File: config.mk
export PLATFORM = asap7
export DESIGN_NAME = retire_trace_unit_flat
export DESIGN_NICKNAME = d
export VERILOG_FILES = /design/src/rtl/retire_trace_unit_if.sv /design/src/rtl/retire_trace_unit.sv /design/src/flat_wrapper.sv
export SDC_FILE = /design/constraint.sdc
export NUM_CORES = 1
export LEC_CHECK = 0
export BUFFER_PORTS_ARGS = -buffer_cell BUFx4_ASAP7_75t_R
export CAP_MARGIN = 20
export CORE_UTILIZATION = 58
export CORNER = TC
export CTS_CLUSTER_SIZE = 30
export DETAILED_ROUTE_END_ITERATION = 7
export PLACE_DENSITY_LB_ADDON = 0.12
export SLEW_MARGIN = 30
export SYNTH_ARGS = -nofsm -noshare
export SYNTH_HDL_FRONTEND = slang
export SYNTH_SLANG_ARGS = --single-unit
File: constraint.sdc
# times in ps, capacitances in fF
create_clock -name clk -period 880 [get_ports clk]
set_input_delay 176 -clock clk [delete_from_list [all_inputs] [get_ports clk]]
set_output_delay 176 -clock clk [all_outputs]
set_load 1 [all_outputs]
File: src/rtl/retire_trace_unit_if.sv
// Trace record drain port: one record per accepted handshake.
interface retire_trace_unit_if #(
  parameter int DATA_W = 16,
  parameter int REG_W  = 4
);
  logic              tr_valid;
  logic              tr_ready;
  logic [1:0]        tr_kind;
  logic [REG_W-1:0]  tr_tag;
  logic [DATA_W-1:0] tr_addr;
  logic [DATA_W-1:0] tr_data;

  modport master (output tr_valid, tr_kind, tr_tag, tr_addr, tr_data, input tr_ready);
  modport slave  (input tr_valid, tr_kind, tr_tag, tr_addr, tr_data, output tr_ready);
endinterface

File: src/rtl/retire_trace_unit.sv
// Retirement monitor: taps WB/MEM/hlt, keeps saturating statistics and buffers
// per-cycle trace records in a FIFO, then sequences an orderly halt drain.
module retire_trace_unit #(
  parameter int DATA_W = 16,
  parameter int REG_W  = 4,
  parameter int CNT_W  = 32,
  parameter int DEPTH  = 8
) (
  input  logic                 clk,
  input  logic                 rst_n,
  input  logic                 en,
  input  logic                 wb_regwrite,
  input  logic [REG_W-1:0]     wb_reg,
  input  logic [DATA_W-1:0]    wb_data,
  input  logic                 mem_write,
  input  logic [DATA_W-1:0]    mem_addr,
  input  logic [DATA_W-1:0]    mem_wdata,
  input  logic                 hlt,
  retire_trace_unit_if.master  tr,
  output logic [CNT_W-1:0]     cycle_cnt,
  output logic [CNT_W-1:0]     inst_cnt,
  output logic [CNT_W-1:0]     drop_cnt,
  output logic                 done
);
  localparam int AW = $clog2(DEPTH);
  localparam logic [1:0] KIND_REG   = 2'b00;
  localparam logic [1:0] KIND_STORE = 2'b01;
  localparam logic [1:0] KIND_HALT  = 2'b10;

  typedef enum logic [1:0] {RUN, HALT_PEND, DRAIN, DONE} state_t;

  typedef struct packed {
    logic [1:0]        kind;
    logic [REG_W-1:0]  tag;
    logic [DATA_W-1:0] addr;
    logic [DATA_W-1:0] data;
  } rec_t;

  function automatic logic [CNT_W-1:0] satAdd(input logic [CNT_W-1:0] a, input logic [1:0] b);
    logic [CNT_W:0] s;
    s = {1'b0, a} + (CNT_W+1)'(b);
    return s[CNT_W] ? {CNT_W{1'b1}} : s[CNT_W-1:0];
  endfunction

  rec_t             fifoMem [DEPTH];
  logic [AW-1:0]    headPtr, tailPtr;
  logic [AW:0]      count;
  state_t           state, stateNext;
  logic [CNT_W-1:0] cycleCnt, instCnt, dropCnt, cycleNext;
  rec_t             pushRec [3];
  logic [1:0]       pushCnt, dropNum;
  logic [AW+1:0]    freeSlots, avail;
  logic             trValid, pop;
  rec_t             headRec;

  assign headRec   = fifoMem[headPtr];
  assign trValid   = (count != '0);
  assign pop       = trValid & tr.tr_ready;
  assign freeSlots = (AW+2)'(DEPTH) - (AW+2)'(count) + (AW+2)'(pop);
  assign cycleNext = satAdd(cycleCnt, 2'd1);

  // Empty FIFO forces the record fields to zero so stale storage never leaks out.
  assign tr.tr_valid = trValid;
  assign tr.tr_kind  = trValid ? headRec.kind : '0;
  assign tr.tr_tag   = trValid ? headRec.tag  : '0;
  assign tr.tr_addr  = trValid ? headRec.addr : '0;
  assign tr.tr_data  = trValid ? headRec.data : '0;

  assign cycle_cnt = cycleCnt;
  assign inst_cnt  = instCnt;
  assign drop_cnt  = dropCnt;
  assign done      = (state == DONE);

  always_comb begin
    stateNext = state;
    pushCnt   = '0;
    dropNum   = '0;
    avail     = freeSlots;
    for (int k = 0; k < 3; k++) pushRec[k] = '0;
    case (state)
      RUN: begin
        if (en) begin
          // Slots are granted in generation order, so STORE loses before REG.
          if (wb_regwrite) begin
            if (avail != '0) begin
              pushRec[pushCnt] = '{KIND_REG, wb_reg, {DATA_W{1'b0}}, wb_data};
              pushCnt = pushCnt + 2'd1;
              avail   = avail - (AW+2)'(1);
            end else begin
              dropNum = dropNum + 2'd1;
            end
          end
          if (mem_write) begin
            if (avail != '0) begin
              pushRec[pushCnt] = '{KIND_STORE, {REG_W{1'b0}}, mem_addr, mem_wdata};
              pushCnt = pushCnt + 2'd1;
              avail   = avail - (AW+2)'(1);
            end else begin
              dropNum = dropNum + 2'd1;
            end
          end
          if (hlt) begin
            if (avail != '0) begin
              pushRec[pushCnt] = '{KIND_HALT, {REG_W{1'b0}}, {DATA_W{1'b0}}, DATA_W'(cycleNext)};
              pushCnt   = pushCnt + 2'd1;
              stateNext = DRAIN;
            end else begin
              stateNext = HALT_PEND;
            end
          end
        end
      end
      HALT_PEND: begin
        if (avail != '0) begin
          pushRec[0] = '{KIND_HALT, {REG_W{1'b0}}, {DATA_W{1'b0}}, DATA_W'(cycleCnt)};
          pushCnt    = 2'd1;
          stateNext  = DRAIN;
        end
      end
      DRAIN: begin
        if (pop && headRec.kind == KIND_HALT) stateNext = DONE;
      end
      default: ;
    endcase
  end

  always_ff @(posedge clk or negedge rst_n) begin
    if (!rst_n) begin
      state    <= RUN;
      headPtr  <= '0;
      tailPtr  <= '0;
      count    <= '0;
      cycleCnt <= '0;
      instCnt  <= '0;
      dropCnt  <= '0;
    end else begin
      state   <= stateNext;
      headPtr <= headPtr + AW'(pop);
      tailPtr <= tailPtr + AW'(pushCnt);
      count   <= count + (AW+1)'(pushCnt) - (AW+1)'(pop);
      if (state == RUN && en) begin
        cycleCnt <= cycleNext;
        if (hlt || wb_regwrite || mem_write) instCnt <= satAdd(instCnt, 2'd1);
        dropCnt <= satAdd(dropCnt, dropNum);
      end
    end
  end

  // Record storage carries data only; validity is tracked by count.
  always_ff @(posedge clk) begin
    for (int k = 0; k < 3; k++) begin
      if (2'(k) < pushCnt) fifoMem[tailPtr + AW'(k)] <= pushRec[k];
    end
  end
endmodule

File: src/flat_wrapper.sv
// flat-port wrapper written by rule: the top's interface ports become plain ports
module retire_trace_unit_flat 
#(
  parameter int DATA_W = 16,
  parameter int REG_W  = 4,
  parameter int CNT_W  = 32,
  parameter int DEPTH  = 8
)
  (clk, rst_n, en, wb_regwrite, wb_reg, wb_data, mem_write, mem_addr, mem_wdata, hlt, cycle_cnt, inst_cnt, drop_cnt, done, tr_tr_valid, tr_tr_kind, tr_tr_tag, tr_tr_addr, tr_tr_data, tr_tr_ready);
  retire_trace_unit_if #(.DATA_W(DATA_W), .REG_W(REG_W)) tr_i ();
  input  logic clk;
  input  logic rst_n;
  input  logic en;
  input  logic wb_regwrite;
  input  logic [REG_W-1:0] wb_reg;
  input  logic [DATA_W-1:0] wb_data;
  input  logic mem_write;
  input  logic [DATA_W-1:0] mem_addr;
  input  logic [DATA_W-1:0] mem_wdata;
  input  logic hlt;
  output logic [CNT_W-1:0] cycle_cnt;
  output logic [CNT_W-1:0] inst_cnt;
  output logic [CNT_W-1:0] drop_cnt;
  output logic done;
  output wire logic [$bits(tr_i.tr_valid)-1:0] tr_tr_valid;
  output wire logic [$bits(tr_i.tr_kind)-1:0] tr_tr_kind;
  output wire logic [$bits(tr_i.tr_tag)-1:0] tr_tr_tag;
  output wire logic [$bits(tr_i.tr_addr)-1:0] tr_tr_addr;
  output wire logic [$bits(tr_i.tr_data)-1:0] tr_tr_data;
  input wire logic [$bits(tr_i.tr_ready)-1:0] tr_tr_ready;
  assign tr_tr_valid = tr_i.tr_valid;
  assign tr_tr_kind = tr_i.tr_kind;
  assign tr_tr_tag = tr_i.tr_tag;
  assign tr_tr_addr = tr_i.tr_addr;
  assign tr_tr_data = tr_i.tr_data;
  assign tr_i.tr_ready = tr_tr_ready;
  retire_trace_unit #(.DATA_W(DATA_W), .REG_W(REG_W), .CNT_W(CNT_W), .DEPTH(DEPTH)) u_core (.clk(clk), .rst_n(rst_n), .en(en), .wb_regwrite(wb_regwrite), .wb_reg(wb_reg), .wb_data(wb_data), .mem_write(mem_write), .mem_addr(mem_addr), .mem_wdata(mem_wdata), .hlt(hlt), .tr(tr_i), .cycle_cnt(cycle_cnt), .inst_cnt(inst_cnt), .drop_cnt(drop_cnt), .done(done));
endmodule
* Yosys cells after proc, flatten, opt, wreduce, memory -nomap -nowiden *
Memory sizes are Yosys's and may differ from the RTL's.
Index checks and enable logic that the tools add are counted.

word-level totals
  bits in registers = 108
  bits in writable memories = 304
  input bits = 59
  output and inout bits = 136
  logic and storage cells = 123
  memories kept = 1

cells by class
  add/subtract/negate cells = 16
  magnitude comparators = 7
  equal/unequal tests = 8
  multiplexer cells = 67
  bitwise gates (word level) = 3
  reductions and logical operators = 14

memory list
  name            words  width  read ports  clocked after Yosys merged registers in  write ports  RTL line                 text
  u_core.fifoMem  8      38     1           0                                        3            retire_trace_unit.sv:45  rec_t fifoMem [DEPTH];

operators with widths
  operator                                                                      number
  114-bit 2-to-1 mux                                                            7
  114-bit bitwise mux                                                           2
  38-bit 2-to-1 mux                                                             6
  38-bit demux with 2-bit select                                                2
  32-bit 2-to-1 mux                                                             3
  76-bit 2-to-1 mux                                                             1
  38-bit one-hot mux with 2 select lines                                        1
  32-bit by 1-bit adder with 33-bit output, second input constant               2
  2-bit 2-to-1 mux                                                              23
  5-bit 2-to-1 mux                                                              8
  36-bit 2-to-1 mux                                                             1
  32-bit by 2-bit adder with 33-bit output                                      1
  16-bit 2-to-1 mux                                                             2
  5-bit nonzero test                                                            3
  5-bit by 1-bit subtractor with 5-bit output, second input constant            2
  1-bit 2-to-1 mux                                                              8
  2-bit by 1-bit adder with 2-bit output, second input constant                 3
  2-bit == test, second input constant                                          3
  3-bit greater-or-equal comparator, second input constant                      2
  3-bit by 1-bit less-than comparator with 1-bit output, second input constant  2
  2-bit inverter with 3-bit output                                              2
  2-bit one-hot mux with 3 select lines                                         1
  5-bit by 1-bit adder with 5-bit output                                        1
  5-bit AND reduction                                                           1
  21 further kinds                                                              28

* Logic depth before layout (Yosys ltp) *
Gate-level depths: netlist of run 1.

  depth after elaboration = 23
  gate-level depth with buffers = 18

* Worst setup path before layout of run 1 *
Ideal clock, no wire load.

  path type = input to register
  start = input wb_regwrite
  end = memory u_core.fifoMem[7][28] in the netlist's numbering
  library setup time = 20.3 ps
  data arrival time = 701.0 ps
  required time = 859.7 ps
  path slack = 158.7 ps
  cell stages on the path = 18
  cells stage by stage = BUFx3 -> INVx2 -> MAJx2 -> OR5x1 -> AO221x1 -> BUFx2 -> AND2x2 -> AO21x1 -> INVx1 -> BUFx4f -> BUFx4f -> BUFx3 -> BUFx3 -> FAx1 -> NAND2x1 -> BUFx2 -> BUFx2 -> AO22x1

RTL lines
  what                RTL line                 text
  start: declaration  flat_wrapper.sv:14       input logic wb_regwrite;
  end: declaration    retire_trace_unit.sv:45

==> results of run 1 <==
## flip-flops by register name, indices dropped and copies added, names as in the netlist
register and cells:
u_core.drop_cnt 32, u_core.tailPtr 3, u_core.cycle_cnt 32, u_core.count 4, u_core.state 2, u_core.headPtr 3, u_core.fifoMem 304, u_core.inst_cnt 32
## final timing paths
path / slack (ps) / end / depth (start not counted)
max: 164 / u_core.fifoMem[0][28] / 12
min: 53 / u_core.fifoMem[6][36] / 1
min reg2reg: 53 / u_core.fifoMem[6][36] / 1
max in group asynchronous: 634 / u_core.cycle_cnt[27] / 3
max reg2reg: 171 / u_core.fifoMem[0][28] / 11
min in group asynchronous: 88 / u_core.tailPtr[1] / 1
## cell families (layout without fill, tap and decap cells)
kind of cell,count (synthesis),after routing,share of synthesized area [%]
compound gates,935,935,30.4
xor+xnor,43,43,1.96
fa+ha+maj,4,4,0.211
buf+inv,597,643,9.47
flops,412,412,36.8
other cells,1,108,0.0124
simple gates,830,830,21.2
## layout make-up
class                   count  area (sq um)
flip-flops and latches    412           130
fillers                  3211           224
tie cells                 108          4.72
clock inverters             9          1.09
multi-input cells        1812           189
clock buffers              35          9.70
repair buffers            237          25.6
well taps                 182          5.31
inverters                 362          15.9
## placed cells by master, fill, tap and decap left out, types with 103 or more instances in the layout
master       count
INVx1          359
DFFHQNx1       304
TIEHIx1        108
OR3x1          172
OA211x2        255
OA21x2         103
NAND2x1        275
AO21x1         217
DFFASRHQNx1    108
AND3x1         127
BUFx4          194
## worst max-delay path, stage by stage
cell and delay [ps]:
BUFx4 27, INVx2 18, MAJx2 32, OR5x1 46, AO221x1 51, AND2x2 52, AO21x2 42, INVx2 45
AOI211x1 88, AOI21x1 112, BUFx6f 52, AO21x1 28
## power by group through the flow
stage               combinational (mW)  sequential, mW  clock [mW]
finish                           0.639           0.555       0.447
global route                     0.663           0.555       0.464
CTS                              0.626           0.556       0.447
detailed placement               0.626           0.572           0
global placement                 0.613           0.572           0
floorplan                        0.474           0.560           0
## metal layers
metal  wire length, um  up-vias
M2                3160    15300
M5                 353       20
M1                   -    10100
M7                   8        -
M4                1400      397
M3                4420     2574
M6                  12        8
## through the flow
step / setup slack (ps) / instances / instance area (sq um)
floorplan: 159 / 2929 / 357
global placement: 98.3 / 3105 / 368
detailed placement: 87.3 / 3108 / 369
CTS: 172 / 3152 / 380
global route: 162 / 3157 / 381
finish: 164 / 3157 / 381
==> impl_metrics.yaml, run 1 <==
critical_path:
  cp_max_fo: 25
  startpoint: "wb_regwrite"
  cp-end-kind: "flop"
  category_of_the_worst_setup_path_launch_point: "input pin"
  critical_path.reg2reg.startpoint: "u_core.count[0]"
  critPathRequiredTime_ps: 958
  critical_path_arrival_ps: 794
  worst-setup-path-type: "in -> reg"
detailed_routing:
  number_of_drc_violations_after_detailed_routing_iteration_0: 931
  route.detailed.wl_per_inst_um: 2.96
  drt_first_pass_iters: 4
  drc_violation_count_after_routing: 0
  routed_via_density: 8.99
  drtAntennaViolNets: 0
  wl_um: 9350
  vias: 28400
timing:
  finalCritPeriodShare_pct: 81.4
  hold_ws_ps: 52.9
  finalMaxSlewViolations: 0
  report.final.setup_viol: 0
  rsz0062_at_grt: "no"
  maxClockFrequency_ghz: 1.40
  timing_worst_slew_pin_value_ps: 214
  hold_violations: 0
  setup_tns_final_ps: 0
  timing.final.crit_period_ps: 716
  fin_skew_ps: 13.6
  maxSlewHeadroom_pct: 33.3
synthesis:
  synth_largest_type_area_fraction_pct: 25.1
  synth_area_leader_cell: "DFFHQNx1"
  postSynthCellCount: 2822
  synth-seq-area-share_pct: 36.8
  yosysMostFrequentCell: "INVx1"
  leading_post_synthesis_cells_by_cell_area: "DFFHQNx1, DFFASRHQNx1, OA211x2"
  async_flop_share_pct: 26.2
  post_synthesis_average_cell_area_sq_um: 0.125
  ys_seq_elements: 412
  synth_ff_type: "DFFHQNx1"
  ys.warnings.count: 1
  yosysUniqueCellTypes: 45
  netlist_top_cells_count: "INVx1, DFFHQNx1, NAND2x1"
  post_synth_instance_area_sq_um: 352
floorplanning:
  fp.dieH_um: 26.7
  fp.dieArea_sq_um: 710
  row_count: 91
  core_region_area_sq_um: 605
  die-width_um: 26.7
  start_util_pct: 58.3
  ioPinCount: 195
grt:
  grt_first_pass_wirelength_um: 13900
  grt.busiest_layer: "M2"
  grt.m2_usage_pct: 36.2
  via_count_of_the_first_global_routing_pass: 24800
  globalRoute.totalOverflow: 0
  m3_usage_pct: 30.7
  gr-usage-m4_pct: 4.46
  gr-usage-all-layers_pct: 15.3
  grt_max_degree: 111
cts:
  cts_sinks: 412
  h-tree-depth: 1
  cts_tree: "built"
  numCtsBuffers: 24
  cts.repair.resized: 0
  clock_latency_at_the_later_pin_of_the_worst_skew_pair_ps: 101
  clockBufferDepth: 3
  hold_buffers: 0
  cts.clk_slew.worst_paths_ps: 18
  post-cts-setup-buffer-count: 0
  cts_root_buffer: "BUFx8"
power_and_ir_drop:
  p_clk_share_pct: 27.2
  ir_drop_uv: 2150
  netSwitchingPower_mw: 0.527
  report.power.total_mw: 1.64
  p_leak_nw: 369
  power_switching_share_pct: 32.1
  pwr-share-comb_pct: 38.9
  internal_power_consumption_mw: 1.11
  cellPowerDensity_nw_per_um2: 4300
  pwr-share-seq_pct: 33.8
final_layout:
  area.growth.synth_to_final_pct: 8.19
  diodes: 0
  drive_above_1_share_pct: 29.6
  postLayoutCoreUtil_pct: 63.0
  final_net_count: 3019
run:
  cap_viol_max_count: 0
placement:
  place_hpwl_um: 6380
  routabilityCongestion: 0.639
  placement.io_buffers: 194
min_path:
  min-delay-path-class: "reg -> reg"
  min-delay-start: "u_core.fifoMem[6][36]"
run_status:
  run_status: "finished clean"
Power figures use the tool's default switching activity.
==> run 2, diff against run 1 <==
Settings changed: CORE_UTILIZATION 58 to 55.
Clock period 880 ps to 630 ps, I/O delays scaled along.
==> run 2 against run 1 <==
Net effect: hold slack lost 14 ps; first-iteration DRC count shrank 8.1%; register-to-register slack lost 120 ps; cell count grew 3.2%; via count shrank 0.24%; critical path type is now reg -> out; critical endpoint is now tr_tr_data[1].
==> impl_metrics.yaml, run 2 (synthesized netlist as in run 1, its figures left out) <==
run_status:
  run_status: "finished clean"
timing:
  timing_worst_slew_pin_value_ps: 228
  finalMaxSlewViolations: 0
  hold_violations: 0
  timing.final.crit_period_ps: 604
  rsz0062_at_grt: "no"
  maxClockFrequency_ghz: 1.66
  hold_ws_ps: 38.5
  fin_skew_ps: 10.2
  finalCritPeriodShare_pct: 95.8
  finalWorstSetupSlack_ps: 26.4
  report.final.setup_viol: 0
  setup_tns_final_ps: 0
  maxSlewHeadroom_pct: 28.8
final_layout:
  leading_cell_type_in_the_layout_fill_and_taps_excluded: "INVx1"
  postLayoutCoreUtil_pct: 60.9
  top_register: "u_core.fifoMem"
  diodes: 0
  final_net_count: 3068
  final_non_filler_cells: 3257
  postLayoutCellArea_sq_um: 386
  largest_register_ffs: 304
  n_fill_cell: 3403
  area.growth.synth_to_final_pct: 9.58
  final_cell_mix: "INVx1, DFFHQNx1, NAND2x1"
  drive_above_1_share_pct: 30.8
critical_path:
  reg2reg_to: "u_core.fifoMem[7][35]"
  startpoint: "u_core.headPtr[0]"
  critical_path_arrival_ps: 478
  category_of_the_worst_setup_path_launch_point: "flop"
  critPathTopFamily: "flip-flops"
  critPathMaxStageDelay_ps: 128
  crit_chain: "BUFx6f -> NAND2x1 -> OA211x2 -> OR3x1 -> AND3x1 -> BUFx4"
  cp-end-kind: "primary output"
  r2r_cells: 12
  cp_max_fo: 72
  worst-setup-path-type: "reg -> out"
  critical_path.reg2reg.startpoint: "u_core.count[0]"
  reg2reg_slack_ps: 52
  critPathRequiredTime_ps: 504
  critical-path-slowest-cell: "DFFASRHQNx1"
  crit_buf_inv: 2
floorplanning:
  die-width_um: 27.3
  core_region_area_sq_um: 635
  fp.dieArea_sq_um: 746
  row_count: 93
  ioPinCount: 195
  start_util_pct: 55.5
  fp.dieH_um: 27.3
placement:
  placement.io_buffers: 194
  place_hpwl_um: 6610
  post-place-ws_ps: -0.840
  detailed_place.area_sq_um: 375
  routabilityCongestion: 0.624
  dp.cells: 3208
detailed_routing:
  routed_via_density: 8.69
  route.detailed.wl_per_inst_um: 2.90
  vias: 28300
  drc_violation_count_after_routing: 0
  number_of_drc_violations_after_detailed_routing_iteration_0: 856
  drt_first_pass_iters: 5
  wl_um: 9430
  drtAntennaViolNets: 0
cts:
  cts_tree: "built"
  post-cts-setup-buffer-count: 0
  cts_root_buffer: "BUFx8"
  cts_sinks: 412
  clock_latency_at_the_later_pin_of_the_worst_skew_pair_ps: 98
  numCtsBuffers: 24
  h-tree-depth: 1
  cts.clk_slew.worst_paths_ps: 17
  clockBufferDepth: 3
run:
  cap_viol_max_count: 0
grt:
  grt_first_pass_wirelength_um: 14000
  via_count_of_the_first_global_routing_pass: 24900
  globalRoute.totalOverflow: 0
  gr-usage-all-layers_pct: 14.7
  grt_max_degree: 110
power_and_ir_drop:
  report.power.total_mw: 2.24
  ir_drop_uv: 4050
  cellPowerDensity_nw_per_um2: 5800
  p_leak_nw: 377
min_path:
  min-delay-path-class: "in -> async"
-- run 2: cell types whose count changed in the layout (fill, tap and decap cells not counted), sizes merged --
cell / previous run / this run
INV: 370 / 375
CKINVDC: 1 / 2
BUF: 272 / 315
-- run 2: worst max path at each step --
stage / end / slack [ps] / cells after the start
2_1_floorplan: u_core.fifoMem[3][22] / 1 / 16
3_3_place_gp: u_core.fifoMem[7][33] / 6 / 13
3_5_place_dp: u_core.fifoMem[7][35] / -0.8 / 13
4_1_cts: tr_tr_kind[1] / 29 / 6
5_1_grt: tr_tr_kind[1] / 18 / 6
6_report: tr_tr_data[1] / 26 / 6
-- run 2: layout make-up --
type	instances	area, sq um	share of cell area (%)
well taps	233	6.79	1.76
tie cells	108	4.72	1.22
repair buffers	286	29.7	7.68
multi-input cells	1812	190	49.1
flip-flops and latches	412	130	33.6
clock inverters	15	1.79	0.464
inverters	362	15.9	4.12
clock buffers	29	8.18	2.12
-- run 2: metal layers --
metal	vias up	track usage, %	routed length, um
M7	-	0	0
M6	0	0	1
M5	6	1.97	209
M4	246	4.43	1420
M3	2485	29.8	4540
M2	15400	35.6	3260
M1	10200	-	-
-- run 2: power breakdown --
part	internal [mW]	switching [mW]
Combinational	0.471	0.411
Clock	0.286	0.297
Sequential	0.744	0.0303
Total	1.50	0.739
-- run 2: what timing repair did --
item / 4_1_cts / 5_1_grt
gates resized for setup: 1 / 0
hold endpoints to repair: 0 / 0
setup endpoints to repair: 1 / 0
hold buffers: 0 / 0
==> run 3, diff against run 2 <==
Settings changed: CORE_ASPECT_RATIO from default to 1.5.
==> run 3 against run 2 <==
Net effect: power is 0.38% lower; cell count decreased by 0.55%; largest power group unchanged; critical endpoint is now tr_tr_data[15]; setup slack got worse by 9.4 ps.
==> impl_metrics.yaml, run 3 (synthesized netlist as in run 1, its figures left out) <==
critical_path:
  worst-setup-path-type: "reg -> out"
  cp-end-kind: "primary output"
  critical_path_arrival_ps: 487
  critical_path.reg2reg.startpoint: "u_core.count[0]"
  critPathRequiredTime_ps: 504
  r2r_cells: 11
  cp_max_fo: 84
  category_of_the_worst_setup_path_launch_point: "flop"
  reg2reg_slack_ps: 51
  reg2reg_to: "u_core.fifoMem[7][11]"
run:
  cap_viol_max_count: 0
final_layout:
  final_cell_mix: "INVx1, DFFHQNx1, NAND2x1"
  final_net_count: 3058
  n_fill_cell: 3449
  largest_register_ffs: 304
  drive_above_1_share_pct: 30.4
  leading_cell_type_in_the_layout_fill_and_taps_excluded: "INVx1"
  area.growth.synth_to_final_pct: 9.28
  diodes: 0
  postLayoutCoreUtil_pct: 60.7
  top_register: "u_core.fifoMem"
timing:
  setup_tns_final_ps: 0
  maxClockFrequency_ghz: 1.63
  timing_worst_slew_pin_value_ps: 210
  rsz0062_at_grt: "no"
  maxSlewHeadroom_pct: 34.4
  fin_skew_ps: 12.3
  finalMaxSlewViolations: 0
  hold_violations: 0
  finalCritPeriodShare_pct: 97.3
  report.final.setup_viol: 0
  timing.final.crit_period_ps: 613
cts:
  clockBufferDepth: 3
  h-tree-depth: 1
  cts_sinks: 412
  numCtsBuffers: 22
  cts_tree: "built"
  post-cts-setup-buffer-count: 0
  hold_buffers: 0
  clock_latency_at_the_later_pin_of_the_worst_skew_pair_ps: 99
  cts.repair.resized: 0
  cts.clk_slew.worst_paths_ps: 23
  cts_root_buffer: "BUFx8"
detailed_routing:
  drc_violation_count_after_routing: 0
  uppermost_signal_routing_layer_after_detailed_routing: "M7"
  m4_length_um: 1240
  vias: 28500
  route.detailed.wl_per_inst_um: 3.01
  drt_first_pass_iters: 4
  drt-m2-wl_um: 3140
  wl_m3_um: 4960
  wl_um: 9750
  routed_via_density: 8.80
  drtAntennaViolNets: 0
  number_of_drc_violations_after_detailed_routing_iteration_0: 852
min_path:
  min-delay-path-class: "in -> async"
placement:
  routabilityCongestion: 0.636
  place_hpwl_um: 6860
  placement.io_buffers: 194
power_and_ir_drop:
  ir_drop_uv: 4370
  cellPowerDensity_nw_per_um2: 5790
  p_leak_nw: 377
grt:
  via_count_of_the_first_global_routing_pass: 25000
  grt_first_pass_wirelength_um: 14200
  gr-usage-all-layers_pct: 15.1
  globalRoute.totalOverflow: 0
  grt_max_degree: 122
floorplanning:
  ioPinCount: 195
  fp.dieArea_sq_um: 748
  fp.dieH_um: 33.0
  die-width_um: 22.7
  start_util_pct: 55.5
  row_count: 114
  core_region_area_sq_um: 635
run_status:
  run_status: "finished clean"
==> run 3: changes by cell type in the layout (fill, tap and decap cells not counted), sizes merged <==
cell | previous run | this run
CKINVDC | 2 | 0
BUF | 315 | 308
INV | 375 | 371
==> run 3: layer usage <==
layer	global-route usage, %	vias up
M3	32.6	2402
M1	-	10100
M6	0.00838	2
M7	0.134	-
M4	4.18	311
M2	32.5	15600
M5	3.80	6
==> run 3: worst max path at each step <==
stage | from | end | slack, ps | cells past startpoint
floorplan | wb_regwrite | u_core.fifoMem[3][22] | 1 | 16
finish | u_core.headPtr[0] | tr_tr_data[15] | 17 | 7
CTS | u_core.count[0] | tr_tr_data[1] | 40 | 5
detailed placement | wb_regwrite | u_core.fifoMem[0][2] | 10 | 14
global placement | wb_regwrite | u_core.fifoMem[0][2] | 13 | 14
global route | u_core.count[0] | tr_tr_data[1] | 21 | 5
==> run 3: worst max-delay path, stage by stage (launching register included) <==
cell,delay (ps)
DFFASRHQNx1,86
BUFx10,43
BUFx24,49
NAND2x1,44
OA211x2,32
OR3x1,20
AND3x1,30
BUFx4,27
==> run 3: power by group <==
group          switching (mW)  internal, mW  total, mW  leakage, nW
clock network           0.285         0.302      0.587         14.8
registers              0.0256         0.743      0.768         86.0
logic                   0.412         0.464      0.876          277
total                   0.722          1.51       2.23          377
==> run 3: layout make-up <==
cell class / instances / area (sq um) / share of cell area, %
clock inverters: 9 / 0.889 / 0.231
well taps: 228 / 6.65 / 1.73
multi-input cells: 1812 / 190 / 49.2
repair buffers: 278 / 29.1 / 7.56
tie cells: 108 / 4.72 / 1.23
inverters: 362 / 15.9 / 4.13
clock buffers: 30 / 8.72 / 2.26
flip-flops and latches: 412 / 130 / 33.6
==> run 3: through the flow <==
stage | std cells | worst slack [ps] | hold WS, ps | area, sq um | total power, mW
global placement | 3198 | 12.8 | 52.3 | 375 | 1.65
detailed placement | 3198 | 9.99 | 53.1 | 375 | 1.66
floorplan | 2929 | 1.13 | 51.0 | 358 | 1.44
CTS | 3237 | 40.3 | 53.0 | 384 | 2.23
global route | 3239 | 21.3 | 36.6 | 385 | 2.29
finish | 3239 | 17.0 | 40.9 | 385 | 2.23
